==> src/rtl/transceiver_pkg.sv <==
// rtl/transceiver_pkg.sv - shared constants and state type for the transceiver datapath
package transceiver_pkg;

    localparam int CODEWORD_WIDTH             = 12;
    localparam int DEFAULT_SAMPLES_PER_SYMBOL = 256;

    typedef enum logic {
        IDLE  = 1'b0,
        SHIFT = 1'b1
    } ser_state_t;

endpackage

==> src/rtl/sync_fifo.sv <==
// rtl/sync_fifo.sv - synchronous FIFO with extra-bit pointers for full/empty
module sync_fifo #(
    parameter int WIDTH = 12,
    parameter int DEPTH = 4
) (
    input  logic             clk,
    input  logic             arst,
    input  logic             wr_en,
    input  logic [WIDTH-1:0] wr_data,
    input  logic             rd_en,
    output logic [WIDTH-1:0] rd_data,
    output logic             full,
    output logic             empty
);

    localparam int AW = $clog2(DEPTH);

    logic [WIDTH-1:0] mem [DEPTH];
    logic [AW:0]      wr_ptr;
    logic [AW:0]      rd_ptr;
    logic             push;
    logic             pop;

    // Flags come from registered pointers, so a same-cycle pop never frees room for a write.
    assign full    = (wr_ptr[AW] != rd_ptr[AW]) && (wr_ptr[AW-1:0] == rd_ptr[AW-1:0]);
    assign empty   = (wr_ptr == rd_ptr);
    assign push    = wr_en && !full;
    assign pop     = rd_en && !empty;
    assign rd_data = mem[rd_ptr[AW-1:0]];

    always_ff @(posedge clk) begin
        if (arst) begin
            wr_ptr <= '0;
            rd_ptr <= '0;
        end else begin
            if (push) begin
                wr_ptr <= wr_ptr + 1'b1;
            end
            if (pop) begin
                rd_ptr <= rd_ptr + 1'b1;
            end
        end
    end

    always_ff @(posedge clk) begin
        if (push) begin
            mem[wr_ptr[AW-1:0]] <= wr_data;
        end
    end

endmodule

==> src/rtl/codeword_serializer.sv <==
// rtl/codeword_serializer.sv - buffers codewords and shifts them out MSB-first as held symbols
module codeword_serializer
    import transceiver_pkg::*;
#(
    parameter int DATA_WIDTH         = CODEWORD_WIDTH,
    parameter int FIFO_DEPTH         = 4,
    parameter int SAMPLES_PER_SYMBOL = DEFAULT_SAMPLES_PER_SYMBOL
) (
    input  logic                  clk,
    input  logic                  arst,
    input  logic                  dv,
    input  logic [DATA_WIDTH-1:0] data,
    input  logic                  en,
    output logic                  ready,
    output logic                  q,
    output logic                  sym_strobe,
    output logic                  busy,
    output logic                  overflow
);

    localparam int SW = $clog2(SAMPLES_PER_SYMBOL);
    localparam int BW = $clog2(DATA_WIDTH);
    localparam logic [SW-1:0] SAMP_LAST = SW'(SAMPLES_PER_SYMBOL - 1);
    localparam logic [BW-1:0] BIT_LAST  = BW'(DATA_WIDTH - 1);

    ser_state_t            state;
    logic [DATA_WIDTH-1:0] shreg;
    logic [SW-1:0]         samp_cnt;
    logic [BW-1:0]         bit_cnt;
    logic [DATA_WIDTH-1:0] fifo_data;
    logic                  fifo_full;
    logic                  fifo_empty;
    logic                  wrap;
    logic                  last_bit;
    logic                  pop;

    assign wrap     = en && (samp_cnt == SAMP_LAST);
    assign last_bit = (bit_cnt == BIT_LAST);
    // Loading from IDLE ignores en; chaining at the end of a word happens only on the final wrap.
    assign pop      = !fifo_empty && ((state == IDLE) || (wrap && last_bit));
    assign ready    = !fifo_full;

    sync_fifo #(
        .WIDTH(DATA_WIDTH),
        .DEPTH(FIFO_DEPTH)
    ) u_fifo (
        .clk    (clk),
        .arst   (arst),
        .wr_en  (dv),
        .wr_data(data),
        .rd_en  (pop),
        .rd_data(fifo_data),
        .full   (fifo_full),
        .empty  (fifo_empty)
    );

    always_ff @(posedge clk) begin
        if (arst) begin
            state      <= IDLE;
            shreg      <= '0;
            samp_cnt   <= '0;
            bit_cnt    <= '0;
            q          <= 1'b0;
            sym_strobe <= 1'b0;
            busy       <= 1'b0;
            overflow   <= 1'b0;
        end else begin
            overflow   <= dv && fifo_full;
            sym_strobe <= 1'b0;
            case (state)
                IDLE: begin
                    if (!fifo_empty) begin
                        shreg      <= fifo_data;
                        q          <= fifo_data[DATA_WIDTH-1];
                        busy       <= 1'b1;
                        sym_strobe <= 1'b1;
                        samp_cnt   <= '0;
                        bit_cnt    <= '0;
                        state      <= SHIFT;
                    end else begin
                        q    <= 1'b0;
                        busy <= 1'b0;
                    end
                end
                SHIFT: begin
                    if (wrap) begin
                        samp_cnt <= '0;
                        if (!last_bit) begin
                            shreg      <= {shreg[DATA_WIDTH-2:0], 1'b0};
                            q          <= shreg[DATA_WIDTH-2];
                            bit_cnt    <= bit_cnt + 1'b1;
                            sym_strobe <= 1'b1;
                        end else if (!fifo_empty) begin
                            shreg      <= fifo_data;
                            q          <= fifo_data[DATA_WIDTH-1];
                            bit_cnt    <= '0;
                            sym_strobe <= 1'b1;
                        end else begin
                            q     <= 1'b0;
                            busy  <= 1'b0;
                            state <= IDLE;
                        end
                    end else if (en) begin
                        samp_cnt <= samp_cnt + 1'b1;
                    end
                end
                default: state <= IDLE;
            endcase
        end
    end

endmodule

==> config.mk <==
export PLATFORM = asap7
export DESIGN_NAME = codeword_serializer
export DESIGN_NICKNAME = d
export VERILOG_FILES = /design/src/rtl/transceiver_pkg.sv /design/src/rtl/sync_fifo.sv /design/src/rtl/codeword_serializer.sv
export SDC_FILE = /design/constraint.sdc
export NUM_CORES = 1
export LEC_CHECK = 0
export BUFFER_PORTS_ARGS = -buffer_cell BUFx2_ASAP7_75t_R
export CAP_MARGIN = 25
export CORE_UTILIZATION = 68
export CORNER = BC
export CTS_BUF_LIST = BUFx2_ASAP7_75t_R BUFx4_ASAP7_75t_R BUFx8_ASAP7_75t_R
export DETAILED_ROUTE_END_ITERATION = 7
export PLACE_DENSITY = 0.87
export SETUP_SLACK_MARGIN = 30.0
export SLEW_MARGIN = 15
export SYNTH_ARGS = -nofsm -noshare
export SYNTH_HDL_FRONTEND = slang
export SYNTH_HIERARCHICAL = 1
export SYNTH_MINIMUM_KEEP_SIZE = 0
export SYNTH_SLANG_ARGS = --single-unit
==> constraint.sdc <==
# times in ps, capacitances in fF
create_clock -name clk -period 380 [get_ports clk]
set_clock_uncertainty 20 [all_clocks]
set_input_delay 19 -clock clk [delete_from_list [all_inputs] [get_ports clk]]
set_output_delay 19 -clock clk [all_outputs]
set_load 2 [all_outputs]
==> out/results.ini, run 1 <==
[route]
wl_m3_um=587
vias_per_cell=7.19
wl_per_cell_um=1.86
topRoutingLayerUsed=M5
drc=0
drt_first_iter_violations=138
m4_length_um=123
routed_wl_um=1150
first_pass_iters=6
vias=4437
ant_nets=0
wl_m2_um=406

[sta]
slew_viol_final=0
finalSetupTns_ps=0
hold_viol=0
tightest_slew_ps=92.2
rsz0062_at_grt=no
period_needed_ps=295
fin_crit_sh=0.777
max_freq_mhz=3390
setup_slack_ps=84.8
setup_violations=0
slew_headroom=0.712

[final_layout]
multiInputGateArea_um2=32.3
final_layout_size_suffix_gt1_frac=0.393
num-fill-cells=424
finish.utilization=0.764
area.sequential_um2=24.5
nets=558
diodes=0
final_cells=617
area_growth_pct=10.4

[clocking]
cts_root_buffer=BUFx2
postCtsResizedCells=0
cts_setup_buffers=0
clkTransAtPathRegs_ps=34
numCtsBuffers=9
cts_max_path_buffers=2
htreeDepth=3
cts_tree=built
ctsHoldBuffers=58
clkLatencyLatePin_ps=50
cts.sinks=84

[worst_setup_path]
cp-start-kind=register
path_max_fanout=15
crit_type=reg2reg
crit_arrival_ps=312
cp-end-kind=register
cp.required_ps=396

[placed_design]
hpwl_um=724
dpl.cell_count=543
detailedPlace.worstSlack_ps=97.8
gp_congestion=0.546
port-buffer-count=20

[floorplan]
core-area_um2=90.3
io-pin-count=21
dieArea_um2=134
die_w_um=11.6
rows=35
initial_core_util=0.692
die_h_um=11.6

[synthesis]
yosys_warnings=33
ys_seq_area_frac=0.392
synth_area_leaders=DFFHQNx1 (39%), OA21x2 (8.3%), NAND2x1 (6.0%)
yosysTopAreaCell=DFFHQNx1
yosys-top-cells-count=DFFHQNx1 (84), INVx1 (57), OA21x2 (51), NAND2x1 (43), AO21x1 (37)
synth-seq-cells=84
ys.flop_type=DFFHQNx1
syn_area_per_cell_um2=0.129
synthDistinctLibCells=40
yosysTopAreaCellShare=0.392
yosysMostFrequentCell=DFFHQNx1
syn_inst=483
syn_area_um2=62.5
synthArstFlopShare=0
synth_nets=499

[global_route]
grt_pass1_vias=4247
grt_start_max_net_pins=49
grt_first_pass_wirelength_um=1900
overflow=0
grt_use_total=0.107

[power]
powerDensity_mw_per_mm2=15700
peakVddDrop_mv=4.45
cellLeakagePower_nw=39.3

[run_status]
status=complete, no violations

[flow_run]
maxCapViolCount=0

[min_path]
hold_path_class=in2reg

area by class of cell:
cell class / count / share of cell area
inverter: 59 / 0.0378
timing repair buffer: 82 / 0.0904
clock inverter: 7 / 0.0108
tap: 70 / 0.0296
clock buffer: 9 / 0.00950
multi-input combinational: 306 / 0.467
sequential: 84 / 0.355
cell families after synthesis:
family / after synthesis / synth area share
DFF: 84 / 0.392
AOI/OAI and AO/OA: 161 / 0.283
and+or+nand+nor: 137 / 0.212
buffers and inverters: 93 / 0.0925
xor gates and xnor gates: 8 / 0.0207
power breakdown:
part           leakage, nW  total, W  switching, W  internal, W
clock network        0.995  0.000187      0.000137    0.0000493
logic                 25.1  0.000366      0.000166     0.000200
registers             13.2  0.000529     0.0000469     0.000482
state kept, by name (all words and copies together), names as in the netlist, named ones only:
register	count
u_fifo/mem	48
bit_cnt	4
u_fifo/wr_ptr	3
overflow	1
samp_cnt	8
busy	1
q	1
u_fifo/rd_ptr	3
shreg	11
state	1
sym_strobe	1
critical path: stages, from the launching register on:
cell,delay [ps]
DFFHQNx1,53
XNOR2x2,31
AND3x1,28
INVx2,28
NAND2x1,33
OA21x2,36
NOR2x2,28
AOI211x1,15
metal layers:
metal / vias up / GRT usage
M1: 1790 / -
M2: 2330 / 0.240
M3: 288 / 0.226
M4: 29 / 0.0205
M5: 0 / 0.0302
M6: 0 / 0
M7: - / 0
layout by cell type (no fill, tap or decap), types with 2 or more instances in the layout:
master / count
AND4x2: 3
INVx4: 2
AOI21x1: 19
OR4x1: 16
OA211x2: 16
AND3x1: 16
AO21x2: 19
INVx1: 57
AOI211x1: 10
OA21x2: 51
NOR3x1: 2
AND4x1: 22
OR2x2: 3
BUFx3: 2
BUFx2: 87
OR3x2: 2
AND2x2: 5
DFFHQNx1: 84
XOR2x2: 4
AO31x2: 2
NOR2x1: 11
OR5x1: 2
XNOR2x2: 3
INVx6: 4
NAND2x1: 43
OA31x2: 2
INVx2: 2
OR3x1: 6
AO21x1: 37
OAI21x1: 3
metrics by stage:
stage	area, um2	total power, W	hold slack [ps]
6_report	69.1	0.00108	2.34
5_1_grt	69.1	0.00111	0.486
4_1_cts	69.1	0.00108	0.296
3_5_place_dp	63.4	0.000881	16.6
3_3_place_gp	63.2	0.000874	16.4
2_1_floorplan	62.5	0.000857	-0.993
worst paths after layout:
path,endpoint,startpoint,slack (ps),cells after the start
worst max-delay path,shreg[3]$_SDFFE_PP0P_,u_fifo/rd_ptr[1]$_SDFFE_PP0P_,85,7
worst min-delay path,samp_cnt[6]$_SDFFE_PP0P_,en,2,5
worst max register to register,shreg[3]$_SDFFE_PP0P_,u_fifo/rd_ptr[1]$_SDFFE_PP0P_,85,7
worst min register to register,u_fifo/mem[1][2]$_DFFE_PP_,u_fifo/mem[1][2]$_DFFE_PP_,18,1
Power figures use the tool's default switching activity.
==> run 2, diff against run 1 <==
ABC_AREA = 1   (was unset)
CORE_UTILIZATION = 57   (was 68)
PLACE_DENSITY = 0.77   (was 0.87)
clock period = 255 ps   (was 380 ps; I/O delays follow)
==> out/results.ini, run 2 <==
[run_status]
status=complete, no violations  ; unchanged

[synthesis]
yosysTopAreaCell=DFFHQNx1  ; unchanged
synthArstFlopShare=0  ; unchanged
synth-seq-cells=84  ; unchanged
yosys-top-cells-count=DFFHQNx1 (84), OAI21x1 (74), NAND2x1 (72), INVx1 (65), AO21x1 (57)  ; was DFFHQNx1 (84), INVx1 (57), OA21x2 (51), NAND2x1 (43), AO21x1 (37)
synth_area_leaders=DFFHQNx1 (34%), OAI21x1 (12%), NAND2x1 (8.8%)  ; was DFFHQNx1 (39%), OA21x2 (8.3%), NAND2x1 (6.0%)
synth_nets=583  ; was 499
ys.flop_type=DFFHQNx1  ; unchanged
synthDistinctLibCells=30  ; was 40
yosysMostFrequentCell=DFFHQNx1  ; unchanged
syn_inst=567  ; was 483
yosys_warnings=33  ; unchanged
syn_area_um2=72.0  ; was 62.5 um2
yosysTopAreaCellShare=0.340  ; was 0.392
syn_area_per_cell_um2=0.127  ; was 0.129 um2
ys_seq_area_frac=0.340  ; was 0.392

[final_layout]
final_cells=771  ; was 617
num-fill-cells=606  ; was 424
final_layout_size_suffix_gt1_frac=0.327  ; was 0.393
nets=700  ; was 558
area_growth_pct=17.4  ; was 10.4%
fin_area_um2=84.5  ; was 69.1 um2
diodes=0  ; unchanged
final_common_cell=BUFx2  ; unchanged
largest_reg_flops=48  ; unchanged
final_cell_mix=BUFx2 (93), DFFHQNx1 (82), OAI21x1 (74), NAND2x1 (72), INVx1 (59)  ; was BUFx2 (87), DFFHQNx1 (84), INVx1 (57), OA21x2 (51), NAND2x1 (43)

[route]
vias=4963  ; was 4437
vias_per_cell=6.44  ; was 7.19
first_pass_iters=3  ; was 6
drt_first_iter_violations=119  ; was 138
routed_wl_um=1280  ; was 1150 um
ant_nets=0  ; unchanged
drc=0  ; unchanged
wl_per_cell_um=1.65  ; was 1.86 um

[min_path]
hold_end=u_fifo/mem[0][8]$_DFFE_PP_  ; was samp_cnt[6]$_SDFFE_PP0P_
min_from=data[8]  ; was en
hold_path_class=in2reg  ; unchanged
holdPathStages=6  ; was 5

[floorplan]
dieArea_um2=175  ; was 134 um2
initial_core_util=0.582  ; was 0.692
die_w_um=13.2  ; was 11.6 um
rows=41  ; was 35
die_h_um=13.2  ; was 11.6 um
core-area_um2=124  ; was 90.3 um2
io-pin-count=21  ; unchanged

[sta]
max_freq_mhz=4390  ; was 3390 MHz
slew_headroom=0.669  ; was 0.712
tightest_slew_ps=106  ; was 92.2 ps
fin_crit_sh=0.892  ; was 0.777
rsz0062_at_grt=yes  ; was no
setup_violations=0  ; unchanged
period_needed_ps=228  ; was 295 ps
slew_viol_final=0  ; unchanged
finalSetupTns_ps=0  ; unchanged
hold_viol=0  ; unchanged
setup_slack_ps=27.4  ; was 84.8 ps

[clocking]
clkTransAtPathRegs_ps=20  ; was 34 ps
htreeDepth=3  ; unchanged
cts_tree=built  ; unchanged
clkLatencyLatePin_ps=48  ; was 50 ps
cts.sinks=84  ; unchanged
numCtsBuffers=9  ; unchanged
cts_root_buffer=BUFx4  ; was BUFx2
cts_max_path_buffers=2  ; unchanged

[worst_setup_path]
reg2reg_depth=12  ; was 7
cp-end-kind=register  ; unchanged
timing.rr.end=u_fifo/rd_ptr[2]$_SDFFE_PP0P_  ; was shreg[3]$_SDFFE_PP0P_
rr_startpoint=u_fifo/wr_ptr[1]$_SDFFE_PP0P_  ; was u_fifo/rd_ptr[1]$_SDFFE_PP0P_
cp-start-kind=register  ; unchanged
cp.required_ps=274  ; was 396 ps
crit_type=reg2reg  ; unchanged
crit_arrival_ps=247  ; was 312 ps
path_max_fanout=3  ; was 15
regToRegSetupSlack_ps=27  ; was 85 ps

[global_route]
grt_start_max_net_pins=39  ; was 49
grt_use_total=0.0917  ; was 0.107
grt_first_pass_wirelength_um=2140  ; was 1900 um
overflow=0  ; unchanged
grt_pass1_vias=4755  ; was 4247

[power]
cellLeakagePower_nw=53.0  ; was 39.3 nW
peakVddDrop_mv=9.70  ; was 4.45 mV
powerDensity_mw_per_mm2=19500  ; was 15700 mW/mm2

[placed_design]
hpwl_um=839  ; was 724 um
detailedPlace.worstSlack_ps=4.83  ; was 97.8 ps
dpl.cell_count=666  ; was 543
gp_congestion=0.505  ; was 0.546
dpl-instance-area_um2=75.8  ; was 63.4 um2
port-buffer-count=20  ; unchanged

[flow_run]
maxCapViolCount=0  ; unchanged

run 2: where the power goes:
group          switching, W  internal [W]
Combinational      0.000331      0.000272
Sequential        0.0000687      0.000670
Clock              0.000175      0.000132
Total              0.000574       0.00107
run 2: logic make-up (layout without fill, tap and decap cells):
kind of cell              count (synthesis)  after routing  synth area share
and+or+nand+nor                         210            210             0.313
AOI/OAI and AO/OA                       164            164             0.243
buffers and inverters                   102            224            0.0883
DFF                                      84             84             0.340
xor gates and xnor gates                  7              7            0.0160
run 2: final cells by class:
type,instances,area (um2),area share
clock buffer,12,1.34,0.0159
clock inverter,4,0.277,0.00328
inverter,69,3.24,0.0383
sequential,84,24.5,0.290
timing repair buffer,139,11.3,0.134
tap,82,2.39,0.0283
multi-input combinational,381,41.4,0.490
run 2: stage by stage:
step / hold WS (ps) / power (W) / util
after floorplan: -6.70 / 0.00125 / -
after global placement: 11.3 / 0.00130 / 0.612
after detailed placement: 11.4 / 0.00131 / 0.612
after CTS: 0.272 / 0.00165 / 0.675
after global routing: 0.640 / 0.00170 / 0.683
final: 2.13 / 0.00165 / 0.683
run 2: critical path: stages, from the launching register on:
cell,delay (ps)
DFFHQNx2,44
XNOR2x2,29
NAND2x2,12
NOR2x2,12
INVx3,6
AND3x1,17
INVx1,9
NOR2x1,10
INVx2,8
NOR2x1,9
OAI21x1,13
AND2x2,19
NOR2x1,8
run 2: what timing repair did:
| action | in CTS | in global routing |
|---|---|---|
| hold buffers | 72 | 0 |
| endpoints found under the setup margin | 20 | 26 |
| pin swaps | 5 | 8 |
| gates resized for setup | 6 | 5 |
| endpoints found under the hold margin | 69 | 0 |
| setup buffers | 8 | 8 |
| cloned | 0 | 1 |
run 2: worst max path at each step:
stage	start	to	slack (ps)	depth (start not counted)
after floorplan	u_fifo/wr_ptr[1]$_SDFFE_PP0P_	u_fifo/rd_ptr[2]$_SDFFE_PP0P_	-17	13
after global placement	samp_cnt[1]$_SDFFE_PP0P_	u_fifo/rd_ptr[2]$_SDFFE_PP0P_	8	13
after detailed placement	samp_cnt[1]$_SDFFE_PP0P_	u_fifo/rd_ptr[2]$_SDFFE_PP0P_	5	13
after CTS	samp_cnt[3]$_SDFFE_PP0P_	u_fifo/rd_ptr[2]$_SDFFE_PP0P_	30	13
after global routing	samp_cnt[4]$_SDFFE_PP0P_	u_fifo/rd_ptr[2]$_SDFFE_PP0P_	19	14
final	u_fifo/wr_ptr[1]$_SDFFE_PP0P_	u_fifo/rd_ptr[2]$_SDFFE_PP0P_	27	12
run 2: layer usage:
layer	vias up	track usage	routed length, um
M1	2045	-	-
M2	2670	0.199	489
M3	222	0.199	676
M4	26	0.0182	82
M5	0	0.0287	28
M6	0	0	0
M7	-	0	0
==> run 3, diff against run 2 <==
--- a/config.mk
+++ b/config.mk
@@ -9,9 +9,10 @@
 export BUFFER_PORTS_ARGS = -buffer_cell BUFx2_ASAP7_75t_R
 export CAP_MARGIN = 25
-export CORE_UTILIZATION = 57
+export CORE_UTILIZATION = 35
 export CORNER = BC
 export CTS_BUF_LIST = BUFx2_ASAP7_75t_R BUFx4_ASAP7_75t_R BUFx8_ASAP7_75t_R
 export DETAILED_ROUTE_END_ITERATION = 7
-export PLACE_DENSITY = 0.77
+export HOLD_SLACK_MARGIN = 5.0
+export PLACE_DENSITY = 0.52
 export SETUP_SLACK_MARGIN = 30.0
 export SLEW_MARGIN = 15
==> constraint.sdc (replaced) <==
# times in ps, capacitances in fF
create_clock -name clk -period 255 [get_ports clk]
set_clock_uncertainty 20 [all_clocks]
set_input_delay 25.5 -clock clk [delete_from_list [all_inputs] [get_ports clk]]
set_output_delay 25.5 -clock clk [all_outputs]
set_load 2 [all_outputs]
==> out/results.ini, run 3 (synthesized netlist as in run 2, its figures left out) <==
[route]
drc=0  ; unchanged
first_pass_iters=3  ; unchanged
wl_per_cell_um=1.70  ; was 1.65 um
m4_length_um=56  ; was 82 um
ant_nets=0  ; unchanged
drt_first_iter_violations=44  ; was 119
vias=4698  ; was 4963
routed_wl_um=1320  ; was 1280 um
wl_m2_um=609  ; was 489 um
vias_per_cell=6.05  ; was 6.44
wl_m3_um=627  ; was 676 um

[worst_setup_path]
cp-start-kind=register  ; unchanged
cp-end-kind=register  ; unchanged
path_depth=12  ; unchanged
crit_family=simple AND/OR/NAND/NOR gates  ; unchanged
crit_arrival_ps=247  ; about the same
cp_slowest_stage_delay_ps=44  ; about the same
cp.required_ps=276  ; was 274 ps
crit_buf_inv=3  ; unchanged
path_max_fanout=4  ; was 3
path_cells=XNOR2x2 > NAND2x2 > NOR2x2 > INVx3 > AND3x1 > INVx2 > NOR2x1 > INVx2 > NOR2x1 > OAI21x1 > AND2x2 > NOR2x1  ; was XNOR2x2 > NAND2x2 > NOR2x2 > INVx3 > AND3x1 > INVx1 > NOR2x1 > INVx2 > NOR2x1 > OAI21x1 > AND2x2 > NOR2x1
slowest_stage=DFFHQNx2  ; unchanged
critPathMostFrequentCell=NOR2x1  ; unchanged
crit_type=reg2reg  ; unchanged
reg2reg_depth=12  ; unchanged

[run_status]
status=complete, no violations  ; unchanged

[sta]
setup_violations=0  ; unchanged
rsz0062_at_grt=yes  ; unchanged
slew_headroom=0.661  ; was 0.669
slew_viol_final=0  ; unchanged
finalSetupTns_ps=0  ; unchanged
max_freq_mhz=4420  ; was 4390 MHz
hold_viol=0  ; unchanged
tightest_slew_ps=108  ; was 106 ps
setup_slack_ps=28.6  ; was 27.4 ps
fin_crit_sh=0.888  ; was 0.892
period_needed_ps=226  ; was 228 ps

[global_route]
overflow=0  ; unchanged
grt_start_max_net_pins=39  ; unchanged
grt_use_total=0.0627  ; was 0.0917
grt_pass1_vias=4565  ; was 4755
grt_first_pass_wirelength_um=2150  ; was 2140 um

[clocking]
htreeDepth=3  ; unchanged
cts.sinks=84  ; unchanged
cts_tree=built  ; unchanged
cts_max_path_buffers=2  ; unchanged
clkTransAtPathRegs_ps=20  ; about the same
cts_root_buffer=BUFx4  ; unchanged
numCtsBuffers=9  ; unchanged
clkLatencyLatePin_ps=50  ; was 48 ps

[final_layout]
diodes=0  ; unchanged
fin_area_um2=83.7  ; was 84.5 um2
final_cells=776  ; was 771
final_cell_mix=DFFHQNx1 (83), BUFx2 (78), OAI21x1 (74), NAND2x1 (72), INVx1 (60)  ; was BUFx2 (93), DFFHQNx1 (82), OAI21x1 (74), NAND2x1 (72), INVx1 (59)
area_growth_pct=16.2  ; was 17.4%
final_common_cell=DFFHQNx1  ; was BUFx2
final_layout_size_suffix_gt1_frac=0.308  ; was 0.327
nets=685  ; was 700
largest_reg_flops=48  ; unchanged
finish.utilization=0.416  ; was 0.683
num-fill-cells=992  ; was 606

[power]
p_sw_frac=0.358  ; was 0.349
peakVddDrop_mv=4.52  ; was 9.70 mV
power_frac_seq=0.460  ; was 0.448
pwr-share-comb=0.368  ; was 0.366
clkPwrFrac=0.172  ; was 0.186
powerDensity_mw_per_mm2=19100  ; was 19500 mW/mm2
p_sw_w=0.000573  ; was 0.000574 W
cellLeakagePower_nw=51.4  ; was 53.0 nW
p_int_w=0.00103  ; was 0.00107 W

[min_path]
hold_path_class=in2reg  ; unchanged
holdPathStages=5  ; was 6

[floorplan]
die_h_um=16.3  ; was 13.2 um
rows=52  ; was 41
die_w_um=16.3  ; was 13.2 um
initial_core_util=0.358  ; was 0.582
dieArea_um2=267  ; was 175 um2
core-area_um2=201  ; was 124 um2
io-pin-count=21  ; unchanged

[flow_run]
maxCapViolCount=0  ; unchanged

[placed_design]
gp_congestion=0.543  ; was 0.505
detailedPlace.worstSlack_ps=11.8  ; was 4.83 ps
dpl-instance-area_um2=76.4  ; was 75.8 um2
dpl.cell_count=688  ; was 666
port-buffer-count=20  ; unchanged
hpwl_um=892  ; was 839 um

run 3: cell count changes in the layout (fill, tap and decap cells not counted), sizes merged:
cell  change
INV       +1
BUF      -18
run 3: cell type report:
type / count / area [um2] / share of cell area
clock buffers: 9 / 0.919 / 0.0110
clock inverters: 5 / 0.365 / 0.00436
inverters: 69 / 3.21 / 0.0383
multi-input cells: 381 / 41.5 / 0.496
flip-flops and latches: 84 / 24.5 / 0.293
well taps: 104 / 3.03 / 0.0362
repair buffers: 124 / 10.1 / 0.121
run 3: tightest hold or removal path: cells and delay by family:
family / cells / cell delay [ps]
buf+inv: 4 / 55
compound gates: 1 / 10
run 3: repair_timing:
action,CTS,global route
setup buffers,12,2
endpoints found under the hold margin,61,1
pin swaps,4,3
setup endpoints to repair,15,25
cloned,0,1
hold buffers,58,1
gates resized for setup,4,7
run 3: power by group through the flow:
stage / logic [W] / clock network, W / registers, W
after detailed placement: 0.000553 / 0 / 0.000757
final: 0.000589 / 0.000275 / 0.000737
after CTS: 0.000585 / 0.000281 / 0.000738
after floorplan: 0.000499 / 0 / 0.000752
after global placement: 0.000549 / 0 / 0.000756
after global routing: 0.000619 / 0.000295 / 0.000743
run 3: per-layer routing:
layer  global-route usage  vias up  part of all wire
M3                  0.121      110              0.48
M5                 0.0163        0             0.017
M7                      0        -                 0
M4                 0.0167       21             0.043
M6                      0        0                 0
M2                  0.151     2554              0.46
M1                      -     2013                 -
run 3: path summary, 6_finish.rpt:
check                                 from                             to  slack (ps)
max          u_fifo/wr_ptr[1]$_SDFFE_PP0P_  u_fifo/rd_ptr[2]$_SDFFE_PP0P_          29
min                                   arst       samp_cnt[1]$_SDFFE_PP0P_           7
max reg2reg  u_fifo/wr_ptr[1]$_SDFFE_PP0P_  u_fifo/rd_ptr[2]$_SDFFE_PP0P_          29
min reg2reg     u_fifo/mem[3][1]$_DFFE_PP_     u_fifo/mem[3][1]$_DFFE_PP_          15
run 3: per-stage QoR:
stage | hold WS (ps) | total power, W
CTS | 5.80 | 0.00160
detailed placement | 15.6 | 0.00131
floorplan | 6.05 | 0.00125
global route | 5.90 | 0.00166
global placement | 15.1 | 0.00131
finish | 7.41 | 0.00160
